File: src/rtl/uart_cfg_loader.sv
// uart_cfg_loader: 8N1 UART receiver that decodes (address, data) byte pairs
// and drives the synth cfg bus with a slow, fixed-length write strobe.
module uart_cfg_loader #(
    parameter int unsigned CLKS_PER_BIT = 434,
    parameter int unsigned STROBE_HOLD  = 8,
    parameter int unsigned DIV_BITS     = 9
) (
    input  logic       clk,
    input  logic       rst_n,
    input  logic       rx,
    output logic [7:0] cfg_data,
    output logic [3:0] cfg_addr,
    output logic       cfg_strobe,
    output logic       busy,
    output logic       frame_err,
    output logic       overrun
);

    localparam logic [DIV_BITS-1:0] HALF_RELOAD = DIV_BITS'(CLKS_PER_BIT / 2 - 1);
    localparam logic [DIV_BITS-1:0] BIT_RELOAD  = DIV_BITS'(CLKS_PER_BIT - 1);
    localparam int unsigned         SEQ_BITS    = $clog2(2 * STROBE_HOLD);
    localparam logic [SEQ_BITS-1:0] HOLD_LAST   = SEQ_BITS'(STROBE_HOLD - 1);
    localparam logic [SEQ_BITS-1:0] SEQ_LAST    = SEQ_BITS'(2 * STROBE_HOLD - 1);

    typedef enum logic [1:0] {IDLE, START, DATA, STOP} rx_state_t;
    typedef enum logic {WAIT_ADDR, WAIT_DATA} parse_state_t;

    rx_state_t    rx_state, rx_state_nxt;
    parse_state_t p_state, p_state_nxt;

    logic                rx_m, rx_s;
    logic [DIV_BITS-1:0] bit_cnt;
    logic                cnt_zero;
    logic [2:0]          bit_idx;
    logic [7:0]          rx_byte;
    logic                byte_valid;

    logic ld_half, ld_bit, shift_en, clr_idx, stop_ok, stop_bad;

    logic [3:0]          addr_pending;
    logic                addr_latch, wr_start, drop;
    logic [SEQ_BITS-1:0] seq_cnt;

    assign cnt_zero = (bit_cnt == '0);

    // Two-flop synchroniser for the asynchronous rx pin (idles high)
    always_ff @(posedge clk or negedge rst_n) begin
        if (!rst_n) begin
            rx_m <= 1'b1;
            rx_s <= 1'b1;
        end else begin
            rx_m <= rx;
            rx_s <= rx_m;
        end
    end

    // RX FSM state register
    always_ff @(posedge clk or negedge rst_n) begin
        if (!rst_n) rx_state <= IDLE;
        else        rx_state <= rx_state_nxt;
    end

    // RX FSM next-state logic
    always_comb begin
        rx_state_nxt = rx_state;
        unique case (rx_state)
            IDLE:  if (!rx_s) rx_state_nxt = START;
            START: if (cnt_zero) rx_state_nxt = rx_s ? IDLE : DATA;
            DATA:  if (cnt_zero && bit_idx == 3'd7) rx_state_nxt = STOP;
            STOP:  if (cnt_zero) rx_state_nxt = IDLE;
            default: rx_state_nxt = IDLE;
        endcase
    end

    // RX FSM control outputs: counter loads, shifting and stop-bit verdict
    always_comb begin
        ld_half  = 1'b0;
        ld_bit   = 1'b0;
        shift_en = 1'b0;
        clr_idx  = 1'b0;
        stop_ok  = 1'b0;
        stop_bad = 1'b0;
        unique case (rx_state)
            IDLE:  ld_half = !rx_s;
            START: begin
                clr_idx = cnt_zero;
                ld_bit  = cnt_zero && !rx_s;
            end
            DATA: begin
                shift_en = cnt_zero;
                ld_bit   = cnt_zero;
            end
            STOP: begin
                stop_ok  = cnt_zero && rx_s;
                stop_bad = cnt_zero && !rx_s;
            end
            default: ;
        endcase
    end

    // Bit-timing down-counter, bit index, LSB-first shift register, RX pulses
    always_ff @(posedge clk or negedge rst_n) begin
        if (!rst_n) begin
            bit_cnt    <= '0;
            bit_idx    <= '0;
            rx_byte    <= '0;
            byte_valid <= 1'b0;
            frame_err  <= 1'b0;
        end else begin
            if (ld_half)       bit_cnt <= HALF_RELOAD;
            else if (ld_bit)   bit_cnt <= BIT_RELOAD;
            else if (!cnt_zero) bit_cnt <= bit_cnt - 1'b1;

            if (clr_idx)       bit_idx <= '0;
            else if (shift_en) bit_idx <= bit_idx + 1'b1;

            if (shift_en) rx_byte <= {rx_s, rx_byte[7:1]};

            byte_valid <= stop_ok;
            frame_err  <= stop_bad;
        end
    end

    // Parser state register
    always_ff @(posedge clk or negedge rst_n) begin
        if (!rst_n) p_state <= WAIT_ADDR;
        else        p_state <= p_state_nxt;
    end

    // Parser next-state logic: bytes without bit7 are skipped while hunting an address
    always_comb begin
        p_state_nxt = p_state;
        unique case (p_state)
            WAIT_ADDR: if (byte_valid && rx_byte[7]) p_state_nxt = WAIT_DATA;
            WAIT_DATA: if (byte_valid) p_state_nxt = WAIT_ADDR;
            default:   p_state_nxt = WAIT_ADDR;
        endcase
    end

    // Parser outputs: address capture, write launch, or drop when busy
    always_comb begin
        addr_latch = (p_state == WAIT_ADDR) && byte_valid && rx_byte[7];
        wr_start   = (p_state == WAIT_DATA) && byte_valid && !busy;
        drop       = (p_state == WAIT_DATA) && byte_valid && busy;
    end

    // Pending address register and overrun pulse
    always_ff @(posedge clk or negedge rst_n) begin
        if (!rst_n) begin
            addr_pending <= '0;
            overrun      <= 1'b0;
        end else begin
            if (addr_latch) addr_pending <= rx_byte[3:0];
            overrun <= drop;
        end
    end

    // Write sequencer: strobe high STROBE_HOLD cycles, low STROBE_HOLD, then idle
    always_ff @(posedge clk or negedge rst_n) begin
        if (!rst_n) begin
            cfg_data   <= '0;
            cfg_addr   <= '0;
            cfg_strobe <= 1'b0;
            busy       <= 1'b0;
            seq_cnt    <= '0;
        end else if (wr_start) begin
            cfg_data   <= rx_byte;
            cfg_addr   <= addr_pending;
            cfg_strobe <= 1'b1;
            busy       <= 1'b1;
            seq_cnt    <= '0;
        end else if (busy) begin
            seq_cnt <= seq_cnt + 1'b1;
            if (seq_cnt == HOLD_LAST) cfg_strobe <= 1'b0;
            if (seq_cnt == SEQ_LAST)  busy       <= 1'b0;
        end
    end

endmodule

File: config.mk
export PLATFORM = ihp-sg13g2
export DESIGN_NAME = uart_cfg_loader
export DESIGN_NICKNAME = d
export VERILOG_FILES = /design/src/rtl/uart_cfg_loader.sv
export SDC_FILE = /design/constraint.sdc
export NUM_CORES = 1
export LEC_CHECK = 0
export ABC_AREA = 1
export BUFFER_PORTS_ARGS = -buffer_cell sg13g2_buf_2
export CAP_MARGIN = 20
export CELL_PAD_IN_SITES_DETAIL_PLACEMENT = 0
export CELL_PAD_IN_SITES_GLOBAL_PLACEMENT = 1
export CORE_MARGIN = 20
export CORE_UTILIZATION = 51
export CTS_CLUSTER_SIZE = 7
export DETAILED_ROUTE_END_ITERATION = 6
export PLACE_DENSITY = 0.89
export SLEW_MARGIN = 10
export SYNTH_ARGS = -nofsm -noshare
export SYNTH_HDL_FRONTEND = slang
export SYNTH_SLANG_ARGS = --single-unit
File: constraint.sdc
create_clock -name clk -period 4 [get_ports clk]
set_input_delay 0.8 -clock clk [delete_from_list [all_inputs] [get_ports clk]]
set_output_delay 0.8 -clock clk [all_outputs]
set_load 0.005 [all_outputs]
# Yosys cells after proc, flatten, opt, wreduce, memory -nomap -nowiden
# Index checks and enable logic that the tools add are counted.
dict set report classes {
  n_addsub 3
  n_reduce_logical 18
  eq_ne 11
  bitwise 1
  muxes 28
}
# op count
set ops {}
lappend ops {{9-bit two-way mux} 3}
lappend ops {{1-bit two-way mux} 13}
lappend ops {{2-bit two-way mux} 5}
lappend ops {{1-bit logical AND} 9}
lappend ops {{9-bit logical NOT} 1}
lappend ops {{9-bit by 1-bit subtractor with 9-bit output, second input constant} 1}
lappend ops {{4-bit two-way mux} 2}
lappend ops {{2-bit inequality test, second input constant} 4}
lappend ops {{2-bit case mux with 4 select lines} 1}
lappend ops {{3-bit two-way mux} 2}
lappend ops {{2-bit nonzero test} 3}
lappend ops {{4-bit by 1-bit adder with 4-bit output, second input constant} 1}
lappend ops {{2-bit equality test, second input constant} 2}
lappend ops {{4-bit by 3-bit equality test with 1-bit output, second input constant} 1}
lappend ops {{4-bit equality test, second input constant} 1}
lappend ops {{1-bit case mux with 2 select lines} 2}
lappend ops {{4-bit AND reduction} 1}
lappend ops {{3-bit by 1-bit adder with 3-bit output, second input constant} 1}
lappend ops {{3-bit equality test, second input constant} 1}
lappend ops {{3-bit by 1-bit inequality test with 1-bit output, second input constant} 1}
lappend ops {{2-bit by 1-bit equality test with 1-bit output, second input constant} 1}
lappend ops {{1-bit logical NOT} 2}
lappend ops {{2-bit logical NOT} 1}
lappend ops {{2-bit AND reduction} 1}
lappend ops {{1-bit NOT} 1}
dict set report totals {
  inputBits 3
  ff_bits 50
  out_inout_bits 16
  wordCells 77
}

# Logic depth before layout (Yosys ltp)
# Gate-level depths: netlist (run 1).
dict set report depth {
  depth_word 5
  depth_mapped 8
  depth_no_buf 8
}

# Worst setup path before layout (run 1)
# OpenSTA, ideal clock, no wires.
dict set report synth_timing {
  kind {register to register}
  from {register bit_cnt[0]}
  to {register bit_idx[0]}
  setup_time_ns 0.127
  period_less_slack_ns 1.270
  path_stages_with_launch 9
  t_required_ns 3.873
  setup_slack_ns 2.730
  path_buffers 1
  arrival_time_ns 1.143
  cell_sequence {dfrbpq_1 > nor2_2 > nand4_1 > nor3_2 > nand2_2 > nor2_2 > nand2_2 > buf_8 > o21ai_1}
}
dict set report synth_between {
  elab_chain_cells 3
  word_cells_on_any_way 5
  cone_classes {mux: 3; reduce/logical: 2}
}
# item line_no
set synth_rtl {}
lappend synth_rtl {{start: declaration} 32} ;# logic [DIV_BITS-1:0] bit_cnt;
lappend synth_rtl {{start signal: assignment} 112} ;# else if (!cnt_zero) bit_cnt <= bit_cnt - 1'b1;
lappend synth_rtl {{9-bit logical NOT *} 44} ;# assign cnt_zero = (bit_cnt == '0);
lappend synth_rtl {{1-bit two-way mux} 83} ;# unique case (rx_state)
lappend synth_rtl {{3-bit two-way mux / 2-bit nonzero test (equally long branches)} --}
lappend synth_rtl {{end signal: assignment} 115} ;# else if (shift_en) bit_idx <= bit_idx + 1'b1;
lappend synth_rtl {{end: declaration} 34} ;# logic [2:0] bit_idx;
# Mark *: on every way between the ends. The rest lies on a longest branch, timed or not.
# A chain may end at the register's enable or synchronous reset.

==> summary.md, run 1 <==
| Metric | Value |
|---|---|
| Initial antenna violation count | 0 |
| Final Cycle Share | 38.2% |
| Worst Tran Pin Value | 0.324 ns |
| Required time of the critical path | 4.05 ns |
| Most frequent cells in the layout | dfrbpq_1, inv_1, nand2_1 |
| Ratio of cells with drive above 1 in the final layout | 13.1% |
| DR vias | 1328 |
| Pre-Repair DR Iteration Count | 4 |
| Critical path endpoint category | asynchronous set/reset pin |
| Slew Viols, Final | 0 |
| Syn_nets | 207 |
| Final Hold Viols | 0 |
| Yosys warning total | 1 |
| Clock Latency Late Sink | 0.23 ns |
| Initial Util | 52.9% |
| Postcts setup bufs | 0 |
| Mapped Area | 3760 um^2 |
| CTS tree | built |
| Final setup viols | 0 |
| Layout area overhead | 9.79% |
| DP HPWL | 3410 um |
| Dpl cell area | 3970 um^2 |
| Die area | 15800 um^2 |
| Core area | 7110 um^2 |
| PwrDens | 248 nW/um^2 |
| Drt via density | 5.42 |
| Setup TNS | 0 ns |
| Final nets | 244 |
| Total grt overflow | 0 |
| Highest Clock Rate | 654 MHz |
| Hold Slack | 0.198 ns |
| Post-Synthesis Cells | 204 |
| Max-cap violation count | 0 |
| Crit Path Category | input pin to asynchronous set/reset pin |
| Die Wd | 126 um |
| H-tree depth | 3 |
| Iteration-0 DRC Markers | 39 |
| GRT Util Overall | 4.41% |
| CTS Buffer Depth | 2 |
| Vias in the first global route | 1439 |
| Tmin final | 1.53 ns |
| Register area share after synthesis | 65.1% |
| Reg clk slew, reported paths | 0.05 ns |
| Core Rows | 22 |
| Peak supply drop | 1.39 mV |
| Root buffer cell | buf_4 |
| Commonest non-fill, non-tap cell in the layout | dfrbpq_1 |
| Global-route wire length before repair | 7830 um |
| Crit path arrival time | 1.58 ns |
| GP Congestion | 0.468 |
| Drt drc | 0 |
| Fin Clk Skew | 0.00375 ns |
| Diode count | 0 |
| Drt total wl | 4520 um |
| Post-cts resize count | 0 |
| Pwr Total | 1020 uW |
| Critical path launch point type | input pin |
| Placed Cells | 230 |
| Avg Inst Size Synth | 18.4 um^2 |
| Top layer used by detailed routing | Metal4 |
| Metal3 WL | 1970 um |
| Post-DRT Antenna Nets | 0 |
| Die H | 126 um |
| I/O Pins | 19 |
| DR WL Metal4 | 4 um |
| Max-fanout violation count | 0 |
| Total CTS buffers | 9 |
| Wire per inst | 18.4 um |
| Largest net degree at the start of global routing | 9 |
| Metal2 wire length | 2540 um |
| # Taps | 0 |
| CTS Hold Bufs | 0 |
| Slew margin rel. | 87.1% |
| Clock Sinks | 50 |
| Critical path fanouts, max | 8 |
| Worst Hold Class | flop to flop |
| Status | finished, final reports clean |
| Static Leak | 0.202 uW |
| Synth Register Bits | 50 |
| Buffers on Ports | 18 |
| Non-Filler Instances | 245 |
| Distinct cells, synth | 21 |
| Post-route cell area | 4130 um^2 |
| RSZ-0062 raised after global routing | no |
-- metal layers --
| layer | up-vias | GRT usage (%) |
|---|---|---|
| Metal1 | 778 | - |
| Metal2 | 548 | 11.3 |
| Metal3 | 2 | 6.89 |
| Metal4 | 0 | 0 |
| Metal5 | - | 0 |
-- state kept, by name, summed over array words and instances, names as in the netlist --
name / count
cfg_strobe: 1
bit_cnt: 9
overrun: 1
rx_state: 2
rx_byte: 8
rx_s: 1
cfg_addr: 4
rx_m: 1
bit_idx: 3
cfg_data: 8
frame_err: 1
busy: 1
byte_valid: 1
addr_pending: 4
p_state: 1
seq_cnt: 4
-- report_power, final --
group | internal, uW | switching, uW
clock network | 87.4 | 107
logic | 39.3 | 49.0
registers | 723 | 18.8
-- cell families after synthesis --
logic type      share of synthesized area (%)
mux                                      1.93
flops                                    65.1
xor+xnor                                 2.32
buf+inv                                  5.11
simple gates                             16.5
compound gates                           9.02
-- Yosys cell counts --
| master | number | share of area, % |
|---|---|---|
| dfrbpq_1 | 50 | 65 |
| nand2_1 | 33 | 6.4 |
| inv_1 | 27 | 3.9 |
| o21ai_1 | 22 | 5.3 |
| nor2_1 | 17 | 3.3 |
| a21oi_1 | 14 | 3.4 |
| nand3_1 | 7 | 1.7 |
| nor3_1 | 7 | 1.7 |
| mux2_1 | 4 | 1.9 |
| xnor2_1 | 4 | 1.5 |
| buf_1 | 3 | 0.58 |
| nor2b_1 | 3 | 0.72 |
| nand2_2 | 2 | 0.58 |
| nand4_1 | 2 | 0.58 |
| nor2_2 | 2 | 0.58 |
| xor2_1 | 2 | 0.77 |
| a21o_1 | 1 | 0.34 |
| and3_1 | 1 | 0.34 |
| buf_8 | 1 | 0.63 |
| nand2b_1 | 1 | 0.24 |
| nor3_2 | 1 | 0.43 |
-- worst max-delay path: stages --
cell	delay, ns
buf_2	0.09
buf_1	0.20
buf_1	0.24
buf_1	0.25
-- area by class of cell --
type	instances	area [um^2]
clock inverters	6	32.7
flip-flops and latches	50	2450
fillers	385	2980
clock buffers	9	131
inverters	27	147
multi-input cells	123	1120
repair buffers	30	250
-- final timing paths --
kind	from	to	slack (ns)	cells after the start
setup reg to reg	bit_cnt[0]	rx_byte[3]	2.51	8
setup / recovery	rst_n	bit_cnt[4]	2.47	4
hold / removal	rx_m	rx_s	0.20	0
min in group asynchronous	rst_n	cfg_addr[2]	0.77	1
max in group clk	bit_cnt[0]	rx_byte[3]	2.51	8
hold reg to reg	rx_m	rx_s	0.20	0
-- stage by stage --
| stage | util, % | worst slack, ns |
|---|---|---|
| floorplan | - | 2.73 |
| global placement | 55.8 | 2.25 |
| detailed placement | 55.8 | 2.21 |
| CTS | 58.1 | 2.45 |
| global route | 58.1 | 2.29 |
| finish | 58.1 | 2.47 |
Note: power is estimated with default switching activity, not from simulation.
==> run 2: changes to the inputs <==
CORE_UTILIZATION = 42   (was 51)
PLACE_DENSITY = 0.79   (was 0.89)
clock period = 1.4 ns   (was 4 ns; I/O delays follow)
==> summary.md, run 2 (synthesis results as in run 1) <==
| Metric | Value |
|---|---|
| Total grt overflow | 0 (unchanged) |
| Worst Tran Pin Value | 0.273 ns (was 0.324 ns) |
| Clock Latency Late Sink | 0.23 ns (about the same) |
| Post-route cell area | 4200 um^2 (was 4130 um^2) |
| DR vias | 1404 (was 1328) |
| Final core utilization | 49.3% (was 58.1%) |
| Dpl cell area | 4040 um^2 (was 3970 um^2) |
| H-tree depth | 3 (unchanged) |
| Top reg by flops | bit_cnt (unchanged) |
| Layout area overhead | 11.8% (was 9.79%) |
| Sw frac | 17.2% (was 17.0%) |
| I/O Pins | 19 (unchanged) |
| Crit Path Category | flop to flop (was input pin to asynchronous set/reset pin) |
| Initial Util | 44.1% (was 52.9%) |
| Drt drc | 0 (unchanged) |
| Clock Sinks | 50 (unchanged) |
| Ratio of cells with drive above 1 in the final layout | 14.6% (was 13.1%) |
| Crit path arrival time | 1.36 ns (was 1.58 ns) |
| Final Cycle Share | 89.8% |
| Most frequent cells in the layout | dfrbpq_1, inv_1, nand2_1 (unchanged) |
| Post-DRT Antenna Nets | 0 (unchanged) |
| Fin Clk Skew | 0.00143 ns (was 0.00375 ns) |
| RSZ-0062 raised after global routing | no (unchanged) |
| Peak supply drop | 5.31 mV (was 1.39 mV) |
| Initial antenna violation count | 0 (unchanged) |
| Largest net degree at the start of global routing | 9 (unchanged) |
| Pre-Repair DR Iteration Count | 4 (unchanged) |
| Worst Hold Class | input pin to flop (was flop to flop) |
| Global-route wire length before repair | 8270 um (was 7830 um) |
| Setup TNS | 0 ns (unchanged) |
| GP Congestion | 0.462 (was 0.468) |
| Required time of the critical path | 1.50 ns (was 4.05 ns) |
| Final setup viols | 0 (unchanged) |
| Biggest regs | bit_cnt (9), cfg_data (8), rx_byte (8) (unchanged) |
| Psw | 506 uW (was 174 uW) |
| Final Hold Viols | 0 (unchanged) |
| Core Rows | 24 (was 22) |
| Slew margin rel. | 89.1% (was 87.1%) |
| Critical path fanouts, max | 7 (was 8) |
| Die area | 18100 um^2 (was 15800 um^2) |
| CTS tree | built (unchanged) |
| Internal power | 2430 uW (was 850 uW) |
| Clock network fraction of design power | 18.7% (was 19.0%) |
| Total CTS buffers | 9 (unchanged) |
| Critical path launch point type | flop (was input pin) |
| Largest register FFs | 9 (unchanged) |
| # Taps | 0 (unchanged) |
| R2r worst-path depth | 8 (unchanged) |
| Reg clk slew, reported paths | 0.05 ns (about the same) |
| DP HPWL | 3850 um (was 3410 um) |
| FF-to-FF End | rx_byte[2] (was rx_byte[3]) |
| Setup crit end | rx_byte[2] (was bit_cnt[4]) |
| Max-fanout violation count | 0 (unchanged) |
| Slew Viols, Final | 0 (unchanged) |
| CTS Buffer Depth | 2 (unchanged) |
| Root buffer cell | buf_4 (unchanged) |
| Diode count | 0 (unchanged) |
| Seq pwr share | 72.2% (was 72.4%) |
| Iteration-0 DRC Markers | 41 (was 39) |
| Tmin final | 1.26 ns |
| Core area | 8530 um^2 (was 7110 um^2) |
| Gate power share | 9.0% (was 8.6%) |
| Max-cap violation count | 0 (unchanged) |
| Die H | 135 um (was 126 um) |
| Crit path from | bit_cnt[0] (was rst_n) |
| PwrDens | 700 nW/um^2 (was 248 nW/um^2) |
| Highest Clock Rate | 795 MHz |
| RR Startpoint | bit_cnt[0] (unchanged) |
| Status | finished, final reports clean (unchanged) |
| Critical path endpoint category | flop (was asynchronous set/reset pin) |
| Filler cell count | 504 (was 385) |
| Wire per inst | 19.9 um (was 18.4 um) |
| Die Wd | 135 um (was 126 um) |
| GRT Util Overall | 4.15% (was 4.41%) |
| Vias in the first global route | 1458 (was 1439) |
| Final nets | 253 (was 244) |
| Drt via density | 5.53 (was 5.42) |
| Buffers on Ports | 18 (unchanged) |
| Static Leak | 0.287 uW (was 0.202 uW) |
| Drt total wl | 5050 um (was 4520 um) |
| Worst reg-to-reg setup slack | 0.14 ns (was 2.51 ns) |
| Commonest non-fill, non-tap cell in the layout | dfrbpq_1 (unchanged) |
run 2: how the worst min path moves through the flow:
stage,cells after the start,endpoint,startpoint
global route,2,rx_m,rx
finish,2,rx_m,rx
CTS,2,rx_m,rx
floorplan,0,rx_s,rx_m
global placement,0,rx_s,rx_m
detailed placement,0,rx_s,rx_m
run 2: metal layers:
layer,routed length (um),global-route usage [%]
Metal3,2100,6.27
Metal5,0,0
Metal2,2910,10.9
Metal4,35,0
run 2: critical path: stages (launching register included):
cell      delay (ns)
dfrbpq_1        0.21
nor2_2          0.10
nand4_1         0.15
nor3_2          0.12
nand2_2         0.07
nor2_2          0.12
nand2_2         0.13
buf_2           0.14
o21ai_1         0.09
run 2: stage by stage:
step | power (uW) | hold WS (ns) | cells | setup slack, ns
after floorplan | 2340 | 0.184 | 204 | 0.130
after global placement | 2420 | 0.185 | 239 | 0.186
after detailed placement | 2420 | 0.187 | 239 | 0.136
after CTS | 2970 | 0.145 | 254 | 0.112
after global routing | 3050 | 0.133 | 254 | 0.000515
final | 2940 | 0.154 | 254 | 0.143
run 2: final cells by class:
type / count / area [um^2] / share of cell area [%]
Inverter: 27 / 147 / 3.50
Sequential cell: 50 / 2450 / 58.3
Timing Repair Buffer: 39 / 325 / 7.73
Clock inverter: 6 / 32.7 / 0.777
Multi-Input combinational cell: 123 / 1120 / 26.6
Clock buffer: 9 / 131 / 3.11
run 2: power groups by stage:
stage	registers, uW	clock network (uW)	logic, uW
CTS	2120	576	269
detailed placement	2150	0	267
global placement	2150	0	267
floorplan	2140	0	198
global route	2130	621	305
finish	2120	551	266
run 2: repair_timing:
item                                    in CTS  in global routing
hold buffers                                 0                  0
endpoints found under the hold margin        0                  0
setup buffers                                0                  0
endpoints found under the setup margin       0                  2
resized for setup                            0                  1
==> run 3: changes to the inputs <==
CORE_ASPECT_RATIO = 0.8   (was default)
==> summary.md, run 3 (synthesis results as in run 1) <==
| Metric | Value |
|---|---|
| Hold Path Depth | 2 (unchanged) |
| Worst Tran Pin Value | 0.222 ns (was 0.273 ns) |
| Core area | 8380 um^2 (was 8530 um^2) |
| I/O Pins | 19 (unchanged) |
| Root buffer cell | buf_4 (unchanged) |
| Commonest non-fill, non-tap cell in the layout | dfrbpq_1 (unchanged) |
| Drt via density | 5.64 (was 5.53) |
| Total grt overflow | 0 (unchanged) |
| RR Startpoint | bit_cnt[0] (unchanged) |
| CTS tree | built (unchanged) |
| Seq pwr share | 72.4% (was 72.2%) |
| Post-DRT Antenna Nets | 0 (unchanged) |
| Postcts setup bufs | 0 (unchanged) |
| Filler cell count | 498 (was 504) |
| Multi-input logic area | 1120 um^2 (unchanged) |
| Placed Cells | 234 (was 239) |
| Reg area | 2450 um^2 (unchanged) |
| FF-to-FF End | rx_byte[0] (was rx_byte[2]) |
| Wire per inst | 20.3 um (was 19.9 um) |
| Drt total wl | 5070 um (was 5050 um) |
| Tmin final | 1.28 ns (was 1.26 ns) |
| Largest register FFs | 9 (unchanged) |
| Die area | 18200 um^2 (was 18100 um^2) |
| Crit Path Category | flop to flop (unchanged) |
| Post-route cell area | 4170 um^2 (was 4200 um^2) |
| Critical path endpoint category | flop (unchanged) |
| Fin Clk Skew | 0.00357 ns (was 0.00143 ns) |
| Largest net degree at the start of global routing | 9 (unchanged) |
| Post-cts resize count | 0 (unchanged) |
| Buffers on Ports | 18 (unchanged) |
| Metal2 wire length | 2630 um (was 2910 um) |
| Static Leak | 0.277 uW (was 0.287 uW) |
| Core Rows | 21 (was 24) |
| # Taps | 0 (unchanged) |
| Critical path launch point type | flop (unchanged) |
| Clock network fraction of design power | 18.5% (was 18.7%) |
| Critical hold path startpoint | rx (unchanged) |
| Max-fanout violation count | 0 (unchanged) |
| DR WL Metal4 | 11 um (was 35 um) |
| Clock Sinks | 50 (unchanged) |
| Layout area overhead | 10.9% (was 11.8%) |
| Status | finished, final reports clean (unchanged) |
| Worst Hold Class | input pin to flop (unchanged) |
| Ratio of cells with drive above 1 in the final layout | 14.5% (was 14.6%) |
| Metal3 WL | 2420 um (was 2100 um) |
| R2r worst-path depth | 8 (unchanged) |
| Gate power share | 9.2% (was 9.0%) |
| Internal power | 2430 uW (about the same) |
| Clock Latency Late Sink | 0.23 ns (about the same) |
| Biggest regs | bit_cnt (9), cfg_data (8), rx_byte (8) (unchanged) |
| GRT Util Overall | 4.05% (was 4.15%) |
| Die Wd | 146 um (was 135 um) |
| Final core utilization | 49.8% (was 49.3%) |
| H-tree depth | 3 (unchanged) |
| CTS Buffer Depth | 2 (unchanged) |
| Final nets | 248 (was 253) |
| Final Hold Viols | 0 (unchanged) |
| Slew margin rel. | 91.1% (was 89.1%) |
| Critical path fanouts, max | 7 (unchanged) |
| Die H | 125 um (was 135 um) |
| Psw | 501 uW (was 506 uW) |
| Initial antenna violation count | 0 (unchanged) |
| Initial Util | 44.9% (was 44.1%) |
| Drt drc | 0 (unchanged) |
| Total CTS buffers | 9 (unchanged) |
| RSZ-0062 raised after global routing | no (unchanged) |
| Slew Viols, Final | 0 (unchanged) |
| Setup TNS | 0 ns (unchanged) |
| Iteration-0 DRC Markers | 43 (was 41) |
| Global-route wire length before repair | 8530 um (was 8270 um) |
| Dpl cell area | 4010 um^2 (was 4040 um^2) |
| Peak supply drop | 5.33 mV (was 5.31 mV) |
| Setup ws final | 0.125 ns (was 0.143 ns) |
| Most frequent cells in the layout | dfrbpq_1, inv_1, nand2_1 (unchanged) |
| PwrDens | 703 nW/um^2 (was 700 nW/um^2) |
| Pre-Repair DR Iteration Count | 4 (unchanged) |
| Reg clk slew, reported paths | 0.05 ns (about the same) |
| Non-Filler Instances | 249 (was 254) |
| Crit path arrival time | 1.37 ns (was 1.36 ns) |
| DP HPWL | 3950 um (was 3850 um) |
| Diode count | 0 (unchanged) |
| Worst reg-to-reg setup slack | 0.12 ns (was 0.14 ns) |
| Vias in the first global route | 1509 (was 1458) |
| Highest Clock Rate | 784 MHz (was 795 MHz) |
| Required time of the critical path | 1.50 ns (about the same) |
| Sw frac | 17.1% (was 17.2%) |
| Hold path endpoint | rx_m (unchanged) |
| CTS Hold Bufs | 0 (unchanged) |
| Top reg by flops | bit_cnt (unchanged) |
| GP Congestion | 0.474 (was 0.462) |
| Max-cap violation count | 0 (unchanged) |
| DR vias | 1405 (was 1404) |
| Pre-CTS WS | 0.134 ns (was 0.136 ns) |
| Final setup viols | 0 (unchanged) |
| Final Cycle Share | 91.1% (was 89.8%) |
-- run 3: cell types whose count changed in the layout (fill, tap and decap cells not counted), sizes merged --
cell  previous run  this run
buf             48        43
-- run 3: layout make-up --
cell class                 instances  share of cell area [%]
sequential                        50                    58.7
clock buffer                       9                    3.13
timing repair buffer              34                    7.00
clock inverter                     6                   0.783
multi-input combinational        123                    26.8
inverter                          27                    3.52
-- run 3: layer usage --
metal	part of all wire, %	global-route usage, %	up-vias
Metal1	-	-	783
Metal2	52	9.43	616
Metal3	48	7.06	6
Metal4	0.22	0	0
Metal5	0	0	-
-- run 3: worst max-delay path: stages, from the launching register on --
cell and delay [ns]:
dfrbpq_1 0.21, nor2_2 0.09, nand4_1 0.14, nor3_2 0.12
nand2_2 0.08, nor2_2 0.13, nand2_2 0.14, buf_2 0.14
o21ai_1 0.09
-- run 3: how the worst max path moves through the flow --
stage | slack [ns] | from | end | cells past startpoint
5_1_grt | 0.02 | bit_cnt[0] | rx_byte[0] | 8
3_5_place_dp | 0.13 | bit_cnt[0] | rx_byte[0] | 8
2_1_floorplan | 0.13 | bit_cnt[0] | bit_idx[0] | 8
3_3_place_gp | 0.21 | bit_cnt[0] | rx_byte[0] | 8
4_1_cts | 0.12 | bit_cnt[0] | rx_byte[0] | 8
6_report | 0.12 | bit_cnt[0] | rx_byte[0] | 8
-- run 3: stage by stage --
step	total power, uW	hold WS (ns)
final	2930	0.153
after global routing	3040	0.132
after CTS	2950	0.147
after detailed placement	2420	0.188
after global placement	2420	0.185
after floorplan	2340	0.184
-- run 3: power groups by stage --
stage                     Sequential, uW  Clock (uW)  Combinational (uW)
final                               2120         543                 268
after global routing                2130         613                 301
after CTS                           2120         557                 270
after detailed placement            2150           0                 265
after global placement              2150           0                 271
after floorplan                     2140           0                 198
